### config.mk
export PLATFORM = ihp-sg13g2
export DESIGN_NAME = patch_sum_collector
export DESIGN_NICKNAME = d
export VERILOG_FILES = /design/src/rtl/patch_sum_collector_pkg.sv /design/src/rtl/patch_sum_collector_rr_arbiter.sv /design/src/rtl/patch_sum_collector.sv
export SDC_FILE = /design/constraint.sdc
export NUM_CORES = 1
export LEC_CHECK = 0
export ABC_AREA = 1
export BUFFER_PORTS_ARGS = -buffer_cell sg13g2_buf_1
export CORE_UTILIZATION = 49
export CTS_BUF_LIST = sg13g2_buf_4 sg13g2_buf_8 sg13g2_buf_16
export CTS_CLUSTER_SIZE = 4
export DETAILED_ROUTE_END_ITERATION = 10
export PLACE_DENSITY = 0.89
export SLEW_MARGIN = 20
export SYNTH_ARGS = -nofsm -noshare
export SYNTH_HDL_FRONTEND = slang
export SYNTH_HIERARCHICAL = 1
export SYNTH_SLANG_ARGS = --single-unit
### constraint.sdc
create_clock -name dram_clk -period 3.6 [get_ports dram_clk]
set_clock_uncertainty 0.05 [all_clocks]
set_input_delay 0.36 -clock dram_clk [delete_from_list [all_inputs] [get_ports dram_clk]]
set_output_delay 0.36 -clock dram_clk [all_outputs]
set_load 0.03 [all_outputs]
### src/rtl/patch_sum_collector_pkg.sv
// Shared constants for the patch sum collector: message type codes, field
// positions of the 64-bit result word, FSM state encoding and a log2 helper.
package patch_sum_collector_pkg;

  localparam int MSG_W = 64;

  localparam logic [2:0] MSG_TYPE_SUM = 3'b001;
  localparam logic [2:0] MSG_TYPE_EOF = 3'b111;

  // Message type occupies the top three bits of every word
  localparam int TYPE_MSB = 63;
  localparam int TYPE_LSB = 61;

  // Stall statistics field inside the EOF word
  localparam int STALL_LSB = 32;
  localparam int STALL_W   = 16;

  typedef enum logic {
    ST_IDLE = 1'b0,
    ST_SEND = 1'b1
  } state_t;

  // Index width needed to address n items (at least one bit)
  function automatic int log2(input int n);
    int r;
    r = 1;
    for (int k = 1; k < 31; k++) begin
      if ((1 << r) < n) r = r + 1;
    end
    return r;
  endfunction

endpackage

### src/rtl/patch_sum_collector_rr_arbiter.sv
// Combinational N-way round-robin pick: returns the first requester at or
// after ptr (wrapping N-1 -> 0) and whether any request is present.
module patch_sum_collector_rr_arbiter
  import patch_sum_collector_pkg::*;
#(
  parameter int N  = 6,
  parameter int IW = log2(N)
) (
  input  logic [N-1:0]  req,
  input  logic [IW-1:0] ptr,
  output logic [IW-1:0] grant,
  output logic          any_req
);

  // rot[k] is the request of the reducer k positions after ptr
  logic [N-1:0]  rot;
  logic [IW-1:0] first;
  logic [IW:0]   gsum;

  genvar gi;
  generate
    for (gi = 0; gi < N; gi++) begin : g_rot
      logic [IW:0] raw;
      logic [IW:0] wrapped;
      assign raw     = {1'b0, ptr} + (IW+1)'(gi);
      assign wrapped = (raw >= (IW+1)'(N)) ? raw - (IW+1)'(N) : raw;
      assign rot[gi] = req[wrapped[IW-1:0]];
    end
  endgenerate

  // Lowest rotated position wins; scan downward so the last hit is the lowest
  always_comb begin
    first   = '0;
    any_req = 1'b0;
    for (int k = N - 1; k >= 0; k--) begin
      if (rot[k]) begin
        first   = IW'(k);
        any_req = 1'b1;
      end
    end
  end

  assign gsum  = {1'b0, ptr} + {1'b0, first};
  assign grant = (gsum >= (IW+1)'(N)) ? IW'(gsum - (IW+1)'(N)) : gsum[IW-1:0];

endmodule

### src/rtl/patch_sum_collector.sv
// Collects finished patch sums from the PatchReducer array, packs them into
// 64-bit messages for xb_rd_fifo and emits an EOF message with the patch
// count when a frame completes.
// Optional build macro PATCH_COLLECTOR_STALL_STATS_EN adds a 16-bit
// saturating FIFO-stall counter reported in EOF bits [47:32].
module patch_sum_collector
  import patch_sum_collector_pkg::*;
#(
  parameter int N_PATCH_REDUCER = 6,
  parameter int PATCH_ID_SIZE   = 17,
  parameter int PATCH_SUM_SIZE  = 44,
  parameter int COUNT_SIZE      = 32
) (
  input  logic                                  dram_clk,
  input  logic                                  reset,
  input  logic [N_PATCH_REDUCER-1:0]            sum_rdy,
  output logic [N_PATCH_REDUCER-1:0]            sum_ack,
  input  logic [N_PATCH_REDUCER*PATCH_SUM_SIZE-1:0] sum_flat,
  input  logic [N_PATCH_REDUCER*PATCH_ID_SIZE-1:0]  patch_id_flat,
  input  logic                                  frame_done,
  input  logic                                  fpga_msg_full,
  output logic                                  fpga_msg_valid,
  output logic [MSG_W-1:0]                      fpga_msg,
  output logic                                  error
);

  localparam int PTR_W = log2(N_PATCH_REDUCER);

  state_t                      state;
  logic [PTR_W-1:0]            rr_ptr;
  logic [PTR_W-1:0]            grant;
  logic                        any_req;
  logic [COUNT_SIZE-1:0]       patch_count;
  logic                        eof_pending;
  logic                        msg_is_sum;
  logic                        eof_consume;
  logic [MSG_W-1:0]            sum_word;
  logic [MSG_W-1:0]            eof_word;
  logic [N_PATCH_REDUCER-1:0]  ack_onehot;
  logic [PTR_W-1:0]            ptr_after;

  logic [PATCH_SUM_SIZE-1:0]   sum_arr [N_PATCH_REDUCER];
  logic [PATCH_ID_SIZE-1:0]    id_arr  [N_PATCH_REDUCER];

  genvar gi;
  generate
    for (gi = 0; gi < N_PATCH_REDUCER; gi++) begin : g_unpack
      assign sum_arr[gi] = sum_flat[gi*PATCH_SUM_SIZE +: PATCH_SUM_SIZE];
      assign id_arr[gi]  = patch_id_flat[gi*PATCH_ID_SIZE +: PATCH_ID_SIZE];
    end
  endgenerate

  patch_sum_collector_rr_arbiter #(
    .N  (N_PATCH_REDUCER),
    .IW (PTR_W)
  ) u_arb (
    .req     (sum_rdy),
    .ptr     (rr_ptr),
    .grant   (grant),
    .any_req (any_req)
  );

  assign ack_onehot  = N_PATCH_REDUCER'(1) << grant;
  assign ptr_after   = (grant == PTR_W'(N_PATCH_REDUCER - 1)) ? '0 : grant + PTR_W'(1);
  assign eof_consume = (state == ST_IDLE) && eof_pending;

`ifdef PATCH_COLLECTOR_STALL_STATS_EN
  logic [STALL_W-1:0] stall_count;

  // Count cycles the FIFO refuses a pending word; restart when an EOF is loaded
  always_ff @(posedge dram_clk or posedge reset) begin
    if (reset) begin
      stall_count <= '0;
    end else if (eof_consume) begin
      stall_count <= '0;
    end else if (fpga_msg_valid && fpga_msg_full && (stall_count != '1)) begin
      stall_count <= stall_count + STALL_W'(1);
    end
  end
`endif

  // Assemble candidate SUM and EOF words (COUNT_SIZE is at most 32)
  always_comb begin
    sum_word                                       = '0;
    sum_word[TYPE_MSB:TYPE_LSB]                    = MSG_TYPE_SUM;
    sum_word[PATCH_SUM_SIZE +: PATCH_ID_SIZE]      = id_arr[grant];
    sum_word[PATCH_SUM_SIZE-1:0]                   = sum_arr[grant];
    eof_word                                       = '0;
    eof_word[TYPE_MSB:TYPE_LSB]                    = MSG_TYPE_EOF;
    eof_word[COUNT_SIZE-1:0]                       = patch_count;
`ifdef PATCH_COLLECTOR_STALL_STATS_EN
    eof_word[STALL_LSB +: STALL_W]                 = stall_count;
`endif
  end

  // Frame completion bookkeeping; a request arriving while one is still
  // outstanding is dropped and flagged, unless IDLE is taking the old one now
  always_ff @(posedge dram_clk or posedge reset) begin
    if (reset) begin
      eof_pending <= 1'b0;
      error       <= 1'b0;
    end else if (frame_done) begin
      if (eof_pending && !eof_consume) error <= 1'b1;
      else                             eof_pending <= 1'b1;
    end else if (eof_consume) begin
      eof_pending <= 1'b0;
    end
  end

  // Collector FSM: pick EOF or a granted sum in IDLE, present it in SEND
  // (valid rises the cycle after the ack) and hold it until the FIFO takes it
  always_ff @(posedge dram_clk or posedge reset) begin
    if (reset) begin
      state          <= ST_IDLE;
      sum_ack        <= '0;
      fpga_msg_valid <= 1'b0;
      fpga_msg       <= '0;
      rr_ptr         <= '0;
      patch_count    <= '0;
      msg_is_sum     <= 1'b0;
    end else begin
      sum_ack <= '0;
      case (state)
        ST_IDLE: begin
          if (eof_pending) begin
            fpga_msg    <= eof_word;
            msg_is_sum  <= 1'b0;
            patch_count <= '0;
            state       <= ST_SEND;
          end else if (any_req) begin
            fpga_msg    <= sum_word;
            msg_is_sum  <= 1'b1;
            sum_ack     <= ack_onehot;
            rr_ptr      <= ptr_after;
            state       <= ST_SEND;
          end
        end
        ST_SEND: begin
          if (!fpga_msg_valid) begin
            fpga_msg_valid <= 1'b1;
          end else if (!fpga_msg_full) begin
            fpga_msg_valid <= 1'b0;
            state          <= ST_IDLE;
            if (msg_is_sum && (patch_count != '1))
              patch_count <= patch_count + COUNT_SIZE'(1);
          end
        end
        default: state <= ST_IDLE;
      endcase
    end
  end

endmodule

# Word level (Yosys, flattened, before mapping)
# Cells that the tools add are included.
[totals]
regBits = 110
in_bits = 376
out_inout_bits = 72
wordCells = 118
[classes]
addsub = 15
n_lt_le_gt_ge = 14
eq_ne = 7
shift = 1
muxes = 58
bitwise_logic = 3
reduce_logical = 11
[ops]
columns = ["cell", "count"]
rows = [
  ["44-bit binary-select mux with 3-bit select", 1],
  ["32-bit 2-to-1 mux", 4],
  ["64-bit 2-to-1 mux", 2],
  ["44-bit 2-to-1 mux", 2],
  ["32-bit case mux with 2 select lines", 1],
  ["17-bit binary-select mux with 3-bit select", 1],
  ["3-bit 2-to-1 mux", 14],
  ["17-bit 2-to-1 mux", 2],
  ["32-bit by 1-bit adder with 32-bit output (second input constant)", 1],
  ["32-bit != test (second input constant)", 1],
  ["4-bit by 3-bit greater-or-equal comparator with 1-bit output (second input constant)", 6],
  ["3-bit by 4-bit < comparator with 1-bit output (second input constant)", 6],
  ["1-bit 2-to-1 mux", 21],
  ["3-bit subtractor (second input constant)", 7],
  ["1-bit binary-select mux with 3-bit select", 6],
  ["6-bit 2-to-1 mux", 3],
  ["3-bit by 2-bit adder with 4-bit output (second input constant)", 2],
  ["3-bit by 3-bit adder with 4-bit output (second input constant)", 2],
  ["2-bit != test (second input constant)", 4],
  ["2-bit AND reduction", 3],
  ["1-bit by 3-bit left shift with 6-bit output (first input constant)", 1],
  ["3-bit by 1-bit adder with 4-bit output (second input constant)", 1],
  ["3-bit by 3-bit adder with 4-bit output", 1],
  ["4-bit greater-or-equal comparator (second input constant)", 1],
  ["other kinds (12)", 16],
]

# Longest topological paths before layout
# Gate-level depths: netlist of the first run.
[depth]
depth_word = 20
mapped_depth = 29
depth_no_buf = 26

# Hierarchy
# Netlist of the first run, hierarchy kept.
[by_module_without_submodules]
columns = ["mod", "n_inst", "cells_each", "area_each_um2", "seq_area_each_um2"]
rows = [
  ["patch_sum_collector", 1, 929, 13201.5, 5339.8],
  ["patch_sum_collector_rr_arbiter", 1, 105, 899.9, 0.0],
]

# Least setup slack after synthesis of the first run
# Ideal clock, no wire load.
[synth_path]
path_kind = "reg2reg"
startpoint = "reg patch_count[0]"
endpoint = "reg patch_count[10]"
setup_time_ns = 0.118
t_arrival_ns = 2.516
required_time_ns = 3.432
path_slack_ns = 0.916
stages_incl_launch_ff = 21
path_buffers = 3
period_less_slack_ns = 2.684
path_cell_list = "dfrbpq_1 > buf_8 > nand2_2 > nor3_2 > nand4_1 > nor3_2 > nand4_1 > nor3_2 > nand4_1 > nor3_2 > nand4_1 > nor3_2 > nand3_1 > nor3_2 > nand3_1 > nand3_1 > buf_8 > nand2_2 > buf_8 > nand2_2 > nand2_2"
[synth_via]
elab_chain_len = 5
word_cells_on_any_way = 9
cone_classes = "1 x add/sub; 2 x eq/ne; 4 x mux; 2 x reduce/logical"
[synth_rtl]
columns = ["element", "line", "source"]
rows = [
  ["start, declared", "patch_sum_collector.sv:33", "logic [COUNT_SIZE-1:0] patch_count;"],
  ["start signal, assigned", "patch_sum_collector.sv:145", "patch_count <= patch_count + COUNT_SIZE'(1);"],
  ["32-bit by 1-bit adder with 32-bit output", "patch_sum_collector.sv:145", ""],
  ["32-bit 2-to-1 mux", "patch_sum_collector.sv:144", "if (msg_is_sum && (patch_count != '1))"],
  ["32-bit 2-to-1 mux", "patch_sum_collector.sv:141", "end else if (!fpga_msg_full) begin"],
  ["32-bit 2-to-1 mux", "patch_sum_collector.sv:139", "if (!fpga_msg_valid) begin"],
  ["32-bit case mux with 2 select lines", "patch_sum_collector.sv:123", "case (state)"],
]
# Several ways; a longest one is shown, not always the timed one. The select of a mux whose other input is x is not followed.
# A chain may end at the register's enable or synchronous reset.

# Worst setup path in the final report of the first run
[layout_path]
startpoint = "reg patch_count[0]"
endpoint = "reg patch_count[2]"
# Same word-level chain as after synthesis.

==> impl_metrics.toml, run 1 <==
[status]
status = "complete, but fails checks"
failed_checks = "fanout limit"

[cts]
cts_tree = "built"
cts_setup_buffers = 0
cts.hold.buffers_added = 0
cts_max_level = 4
cts_buffer_depth = 2
clockRootBuffer = "buf_8"
clock-sinks = 109
cts-resized-gates = 0
cts_buffers = 17
worstSkewPairLatency_ns = 0.30
clk_pin_slew_ns = 0.03

[worst_setup_path]
cpPeakStageDelay_ns = 0.25
crit_path_cell_trace = "nand2_2 > nor3_2 > nand4_1 > nor3_2 > nand4_1 > nor3_2 > nand4_1 > nor3_2 > nand4_1 > nor3_2 > nand3_1 > nor3_2 > nand3_1 > nand3_1 > buf_1 > buf_1 > nand3_1 > nand2_2"
r2r-end = "patch_count[2]"
crit_type = "reg2reg"
cp.required_ns = 3.73
cp.arrival_ns = 3.49
critPathCaptureType = "flop"
cp-start-kind = "flop"
slowest_stage = "nand4_1"
rr_worst_depth = 18
reg2reg_from = "patch_count[0]"
cpMostUsedCell = "nor3_2"
worstPathMaxFanout = 8
r2r_slack_ns = 0.24

[timing]
tightest_slew_ns = 0.425
setup-violations-final = 0
finalCritPeriodShare_pct = 93.4
relSlewSlack_pct = 83.1
slew_viol_final = 0
drv_fanout = 1
hold_viol_final = 0
fmax_mhz = 298
fin_crit_ns = 3.36

[synth]
synth_area_leaders = "dfrbpq_1 (38%), a22oi_1 (11%), nand2_1 (5.9%), nand2_2 (5.2%), nand3_1 (4.3%)"
synth_comb_area_leader = "simple AND/OR/NAND/NOR gates"
synth.avg_cell_area_um2 = 13.6
ys_types = 30
synth_compound_area_share_pct = 25.3
synth.top_cell.area_share_pct = 37.9
yosysMostFrequentCell = "a22oi_1"
ys_seq_elements = 109
netlist_area_mm2 = 0.0141
synth_common_cells = "a22oi_1 (147), nand2_1 (114), dfrbpq_1 (109)"
synth_fp_nets = 1410
yosys.area.top_type = "dfrbpq_1"
synth_xor_xnor_area_share_pct = 0.412
ys.flop_type = "dfrbpq_1"
yosysWarnings = 4
yosys.area_share.simple_pct = 27.1
ys_seq_area_share_pct = 37.9
syn_inst = 1034
synth_mux_area_share_pct = 1.42

[route]
wl_metal2_um = 22600
post_drt_wl_per_cell_um = 29.5
wl_metal3_um = 20600
post-route-drc-count = 0
viasPerCell = 6.29
detail_route.first_pass.iterations = 5
num_vias = 9843
drtAntennaViolNets = 0
metal4WireLength_um = 2980
drt-total-wl_um = 46200
drtIter0Drc = 571

[cells_and_area]
drive_gt1_share_pct = 7.03
area_growth_pct = 31.5
regArea_mm2 = 0.00534
fill_cells = 1447
final_cell_area_mm2 = 0.0185
antenna_cells = 0
multi_input_area_mm2 = 0.00765
final_net_count = 1940

[die]
chipWidth_um = 205
dieArea_mm2 = 0.0419
core_area_mm2 = 0.0281
num_rows = 44
die_h_um = 205
n_tap_cell = 0
num_io_pins = 448
start_util_pct = 50.2

[placed_design]
placed_area_mm2 = 0.0177
io_buffers = 447
place_congestion = 0.644
hpwlAfterDp_um = 39600

[run]
maxCapViolCount = 0

[worst_hold_path]
holdPathStages = 2
min_to = "eof_pending"
hold_class = "in2reg"
hold_start = "frame_done"

[global_routing]
grt_pass1_vias = 9468
gr-usage-all-layers_pct = 14.1
grt_first_pass_wirelength_um = 67500
grt_max_degree = 17
overflow = 0
antenna_found_initial = 0
## placed cells by master, fill, tap and decap left out, types with 4 or more instances in the layout
cell type / n
a21o_1: 38
a21oi_1: 50
a221oi_1: 35
a22oi_1: 147
and2_1: 14
and3_1: 9
buf_1: 588
buf_16: 16
buf_2: 9
buf_8: 4
dfrbpq_1: 109
inv_1: 62
mux2_1: 11
nand2_1: 114
nand2_2: 67
nand2b_1: 5
nand3_1: 67
nand4_1: 11
nor2_1: 59
nor2b_1: 32
nor3_1: 39
nor3_2: 6
o21ai_1: 58
## critical path, delay by kind of cell (launching register included)
kind | cells | cell delay, ns
buffers and inverters | 2 | 0.40
AND/OR/NAND/NOR | 16 | 2.54
flip-flops | 1 | 0.24
## area by class of cell
type                       instances  share of cell area [%]
inverter                          60                    1.77
clock inverter                     3                  0.0880
sequential                       109                    28.8
multi-input combinational        773                    41.2
clock buffer                      17                    4.04
timing repair buffer             603                    24.1
## sequential cells by signal, summed over array words and instances, names as in the netlist
name	count
fpga_msg	63
fpga_msg_valid	1
rr_ptr	3
msg_is_sum	1
patch_count	32
eof_pending	1
error	1
sum_ack	6
state	1
## per-layer routing
layer	vias to the layer above	GRT usage, %	part of all wire (%)
Metal3	483	22.3	45
Metal4	2	0.425	6.5
Metal2	4503	35.1	49
Metal5	-	0	0.011
Metal1	4855	-	-
## how the worst max path moves through the flow
stage	start	to	slack [ns]	depth (start not counted)
after global routing	patch_count[0]	patch_count[2]	-0.01	18
after detailed placement	patch_count[0]	patch_count[6]	0.29	18
after CTS	patch_count[0]	patch_count[2]	0.23	18
after floorplan	patch_count[0]	patch_count[10]	0.92	20
after global placement	patch_count[0]	patch_count[5]	0.54	18
final	patch_count[0]	patch_count[2]	0.24	18
## per-stage QoR
step	utilization [%]	std cells	setup slack, ns	setup TNS, ns	hold slack [ns]
global placement	63.1	1540	0.544	0	0.221
detailed placement	63.1	1540	0.291	0	0.224
floorplan	-	1034	0.916	0	0.232
finish	66.0	1565	0.239	0	0.206
CTS	65.9	1560	0.229	0	0.195
global route	66.0	1565	-0.0127	-0.0151	0.183
## kinds of logic (layout without fill, tap and decap cells)
group	Yosys count	count (layout)
muxes	11	11
DFF	109	109
buffers and inverters	152	683
and+or+nand+nor	430	430
xor gates and xnor gates	4	4
AOI/OAI and AO/OA	328	328
Power of run 1 is left out: the tool's default activity adds up to more than one toggle a clock period on the data nets, which glitch-free logic cannot reach.
==> inputs of run 2 (changes only) <==
Settings changed: PLACE_DENSITY 0.89 to 0.88, SYNTH_HIERARCHICAL 1 to unset.
==> impl_metrics.toml, run 2 <==
[route]
wl_metal2_um = 23400
detail_route.first_pass.iterations = 5
drt-total-wl_um = 49300
drtIter0Drc = 723
drtAntennaViolNets = 0
metal4WireLength_um = 3870
post_drt_wl_per_cell_um = 28.9
num_vias = 10390
viasPerCell = 6.08
wl_metal3_um = 22000
post-route-drc-count = 0

[global_routing]
global_route.usage.metal2_pct = 36.4
grt_first_pass_wirelength_um = 71300
grt_pass1_vias = 9830
overflow = 0
grt_use_metal4_pct = 1.54
grt_use_metal3_pct = 23.1
grt_max_degree = 17
antenna_found_initial = 0
busiest_layer = "Metal2"
gr-usage-all-layers_pct = 14.9

[placed_design]
io_buffers = 447
hpwlAfterDp_um = 42600
placed_area_mm2 = 0.0179
place_congestion = 0.675
place_ws_ns = 0.162

[synth]
yosysWarnings = 1
ys.flop_type = "dfrbpq_1"
yosysMostFrequentCell = "nand2_1"
ys_seq_elements = 109
synth.top_cell.area_share_pct = 37.1
yosys.area.top_type = "dfrbpq_1"
syn_inst = 1183
synth_area_leaders = "dfrbpq_1 (37%), nand2_1 (20%), a22oi_1 (11%), nand2_2 (4.7%), o21ai_1 (4.1%)"
synth_fp_nets = 1559
netlist_area_mm2 = 0.0144
ys_seq_area_share_pct = 37.1
ys_types = 23
synth_common_cells = "nand2_1 (390), a22oi_1 (152), dfrbpq_1 (109)"
synth.avg_cell_area_um2 = 12.2

[status]
status = "complete, but fails checks"
failed_checks = "fanout limit"

[timing]
slew_viol_final = 0
setup-violations-final = 0
rsz0062_at_grt = "false"
tns_ns = 0
finalCritPeriodShare_pct = 93.8
relSlewSlack_pct = 84.3
fin_crit_ns = 3.38
setup_ws_ns = 0.224
tightest_slew_ns = 0.393
hold_viol_final = 0
fmax_mhz = 296
drv_fanout = 1

[worst_setup_path]
reg2reg_from = "patch_count[0]"
cpPeakStageDelay_ns = 0.23
worstPathMaxFanout = 8
critPathCaptureType = "flop"
crit_type = "reg2reg"
slowest_stage = "dfrbpq_1"
r2r-end = "patch_count[5]"
cp.required_ns = 3.73
crit_path_cell_trace = "nand2_2 > nor3_2 > nand4_1 > buf_2 > nor3_2 > nand4_1 > nor3_2 > nand4_1 > nor3_2 > nand4_1 > buf_2 > nor3_2 > nand4_1 > buf_2 > nor3_2 > nand4_1 > nand3_1 > buf_1 > buf_2 > nand3_1 > nand2_2"
r2r_slack_ns = 0.22
cp-start-kind = "flop"
rr_worst_depth = 21
cp.arrival_ns = 3.51

[die]
start_util_pct = 50.6
dieArea_mm2 = 0.0426
die_h_um = 206
num_rows = 44
chipWidth_um = 206
num_io_pins = 448
n_tap_cell = 0
core_area_mm2 = 0.0284

[cells_and_area]
final_common_cell = "buf_1"
final_cell_area_mm2 = 0.0188
fill_cells = 1530
final_net_count = 2083
multi_input_area_mm2 = 0.00789
largest_register = "fpga_msg"
reg_top3 = "fpga_msg x63, patch_count x32, sum_ack x6"
antenna_cells = 0
final_cell_mix = "buf_1 (584), nand2_1 (390), a22oi_1 (152)"
regArea_mm2 = 0.00534
drive_gt1_share_pct = 5.39
area_growth_pct = 30.4
largest_reg_flops = 63

[run]
maxCapViolCount = 0

[cts]
cts_buffer_depth = 2
clk_pin_slew_ns = 0.03
cts_tree = "built"
cts_buffers = 17
clock-sinks = 109
clockRootBuffer = "buf_8"
cts_max_level = 4
cts.hold.buffers_added = 0
worstSkewPairLatency_ns = 0.31

[worst_hold_path]
hold_start = "frame_done"
min_to = "eof_pending"
holdPathStages = 2
hold_class = "in2reg"
==> run 2: cell types whose count changed in the layout (fill, tap and decap cells not counted), moves of 15 or more <==
cell      previous run  this run
inv_1               62        86
nand2b_1             5        20
a221oi_1            35         2
a21o_1              38         2
nor2b_1             32         5
nand3_1             67        37
nand2_1            114       390
==> run 2: area by class of cell <==
class | count | share of cell area, %
clock buffers | 17 | 4.00
clock inverters | 3 | 0.0871
inverters | 83 | 2.41
multi-input cells | 905 | 42.1
flip-flops and latches | 109 | 28.5
repair buffers | 591 | 22.9
==> run 2: cells by family after synthesis <==
kind of cell,share of synthesized area [%]
AOI/OAI and AO/OA,19.9
and+or+nand+nor,34.6
DFF,37.1
xor gates and xnor gates,0.404
buffers and inverters,8.00
==> run 2: worst max-delay path by stage <==
stage                    from  depth (start not counted)         endpoint  slack, ns
2_1_floorplan  patch_count[0]                         19  patch_count[20]       0.91
3_3_place_gp   patch_count[0]                         18   patch_count[1]       0.46
3_5_place_dp   patch_count[0]                         18   patch_count[5]       0.16
4_1_cts        patch_count[0]                         18   patch_count[5]       0.15
5_1_grt        patch_count[0]                         21   patch_count[5]       0.03
6_report       patch_count[0]                         21   patch_count[5]       0.22
==> run 2: through the flow <==
step / hold WS, ns / utilization, % / instances
after floorplan: 0.232 / - / 1183
after global placement: 0.223 / 63.1 / 1682
after detailed placement: 0.231 / 63.1 / 1682
after CTS: 0.156 / 65.8 / 1702
after global routing: 0.135 / 66.0 / 1708
final: 0.177 / 66.0 / 1708
==> run 2: critical path: cells and delay by family (launching register included) <==
| family | cells | cell delay [ns] |
|---|---|---|
| AND/OR/NAND/NOR | 16 | 2.27 |
| buffers and inverters | 5 | 0.70 |
| flip-flops | 1 | 0.23 |
==> run 2: metal layers <==
metal | vias to the layer above | share of wire (%)
Metal1 | 5094 | -
Metal2 | 4745 | 47
Metal3 | 540 | 45
Metal4 | 11 | 7.8
Metal5 | - | 0.12
==> run 2: timing repair <==
action / in CTS / in global routing
endpoints found under the hold margin: 0 / 0
setup buffers: 0 / 6
gates resized for setup: 0 / 1
setup endpoints to repair: 0 / 31
Power of run 2 is left out for the same reason.
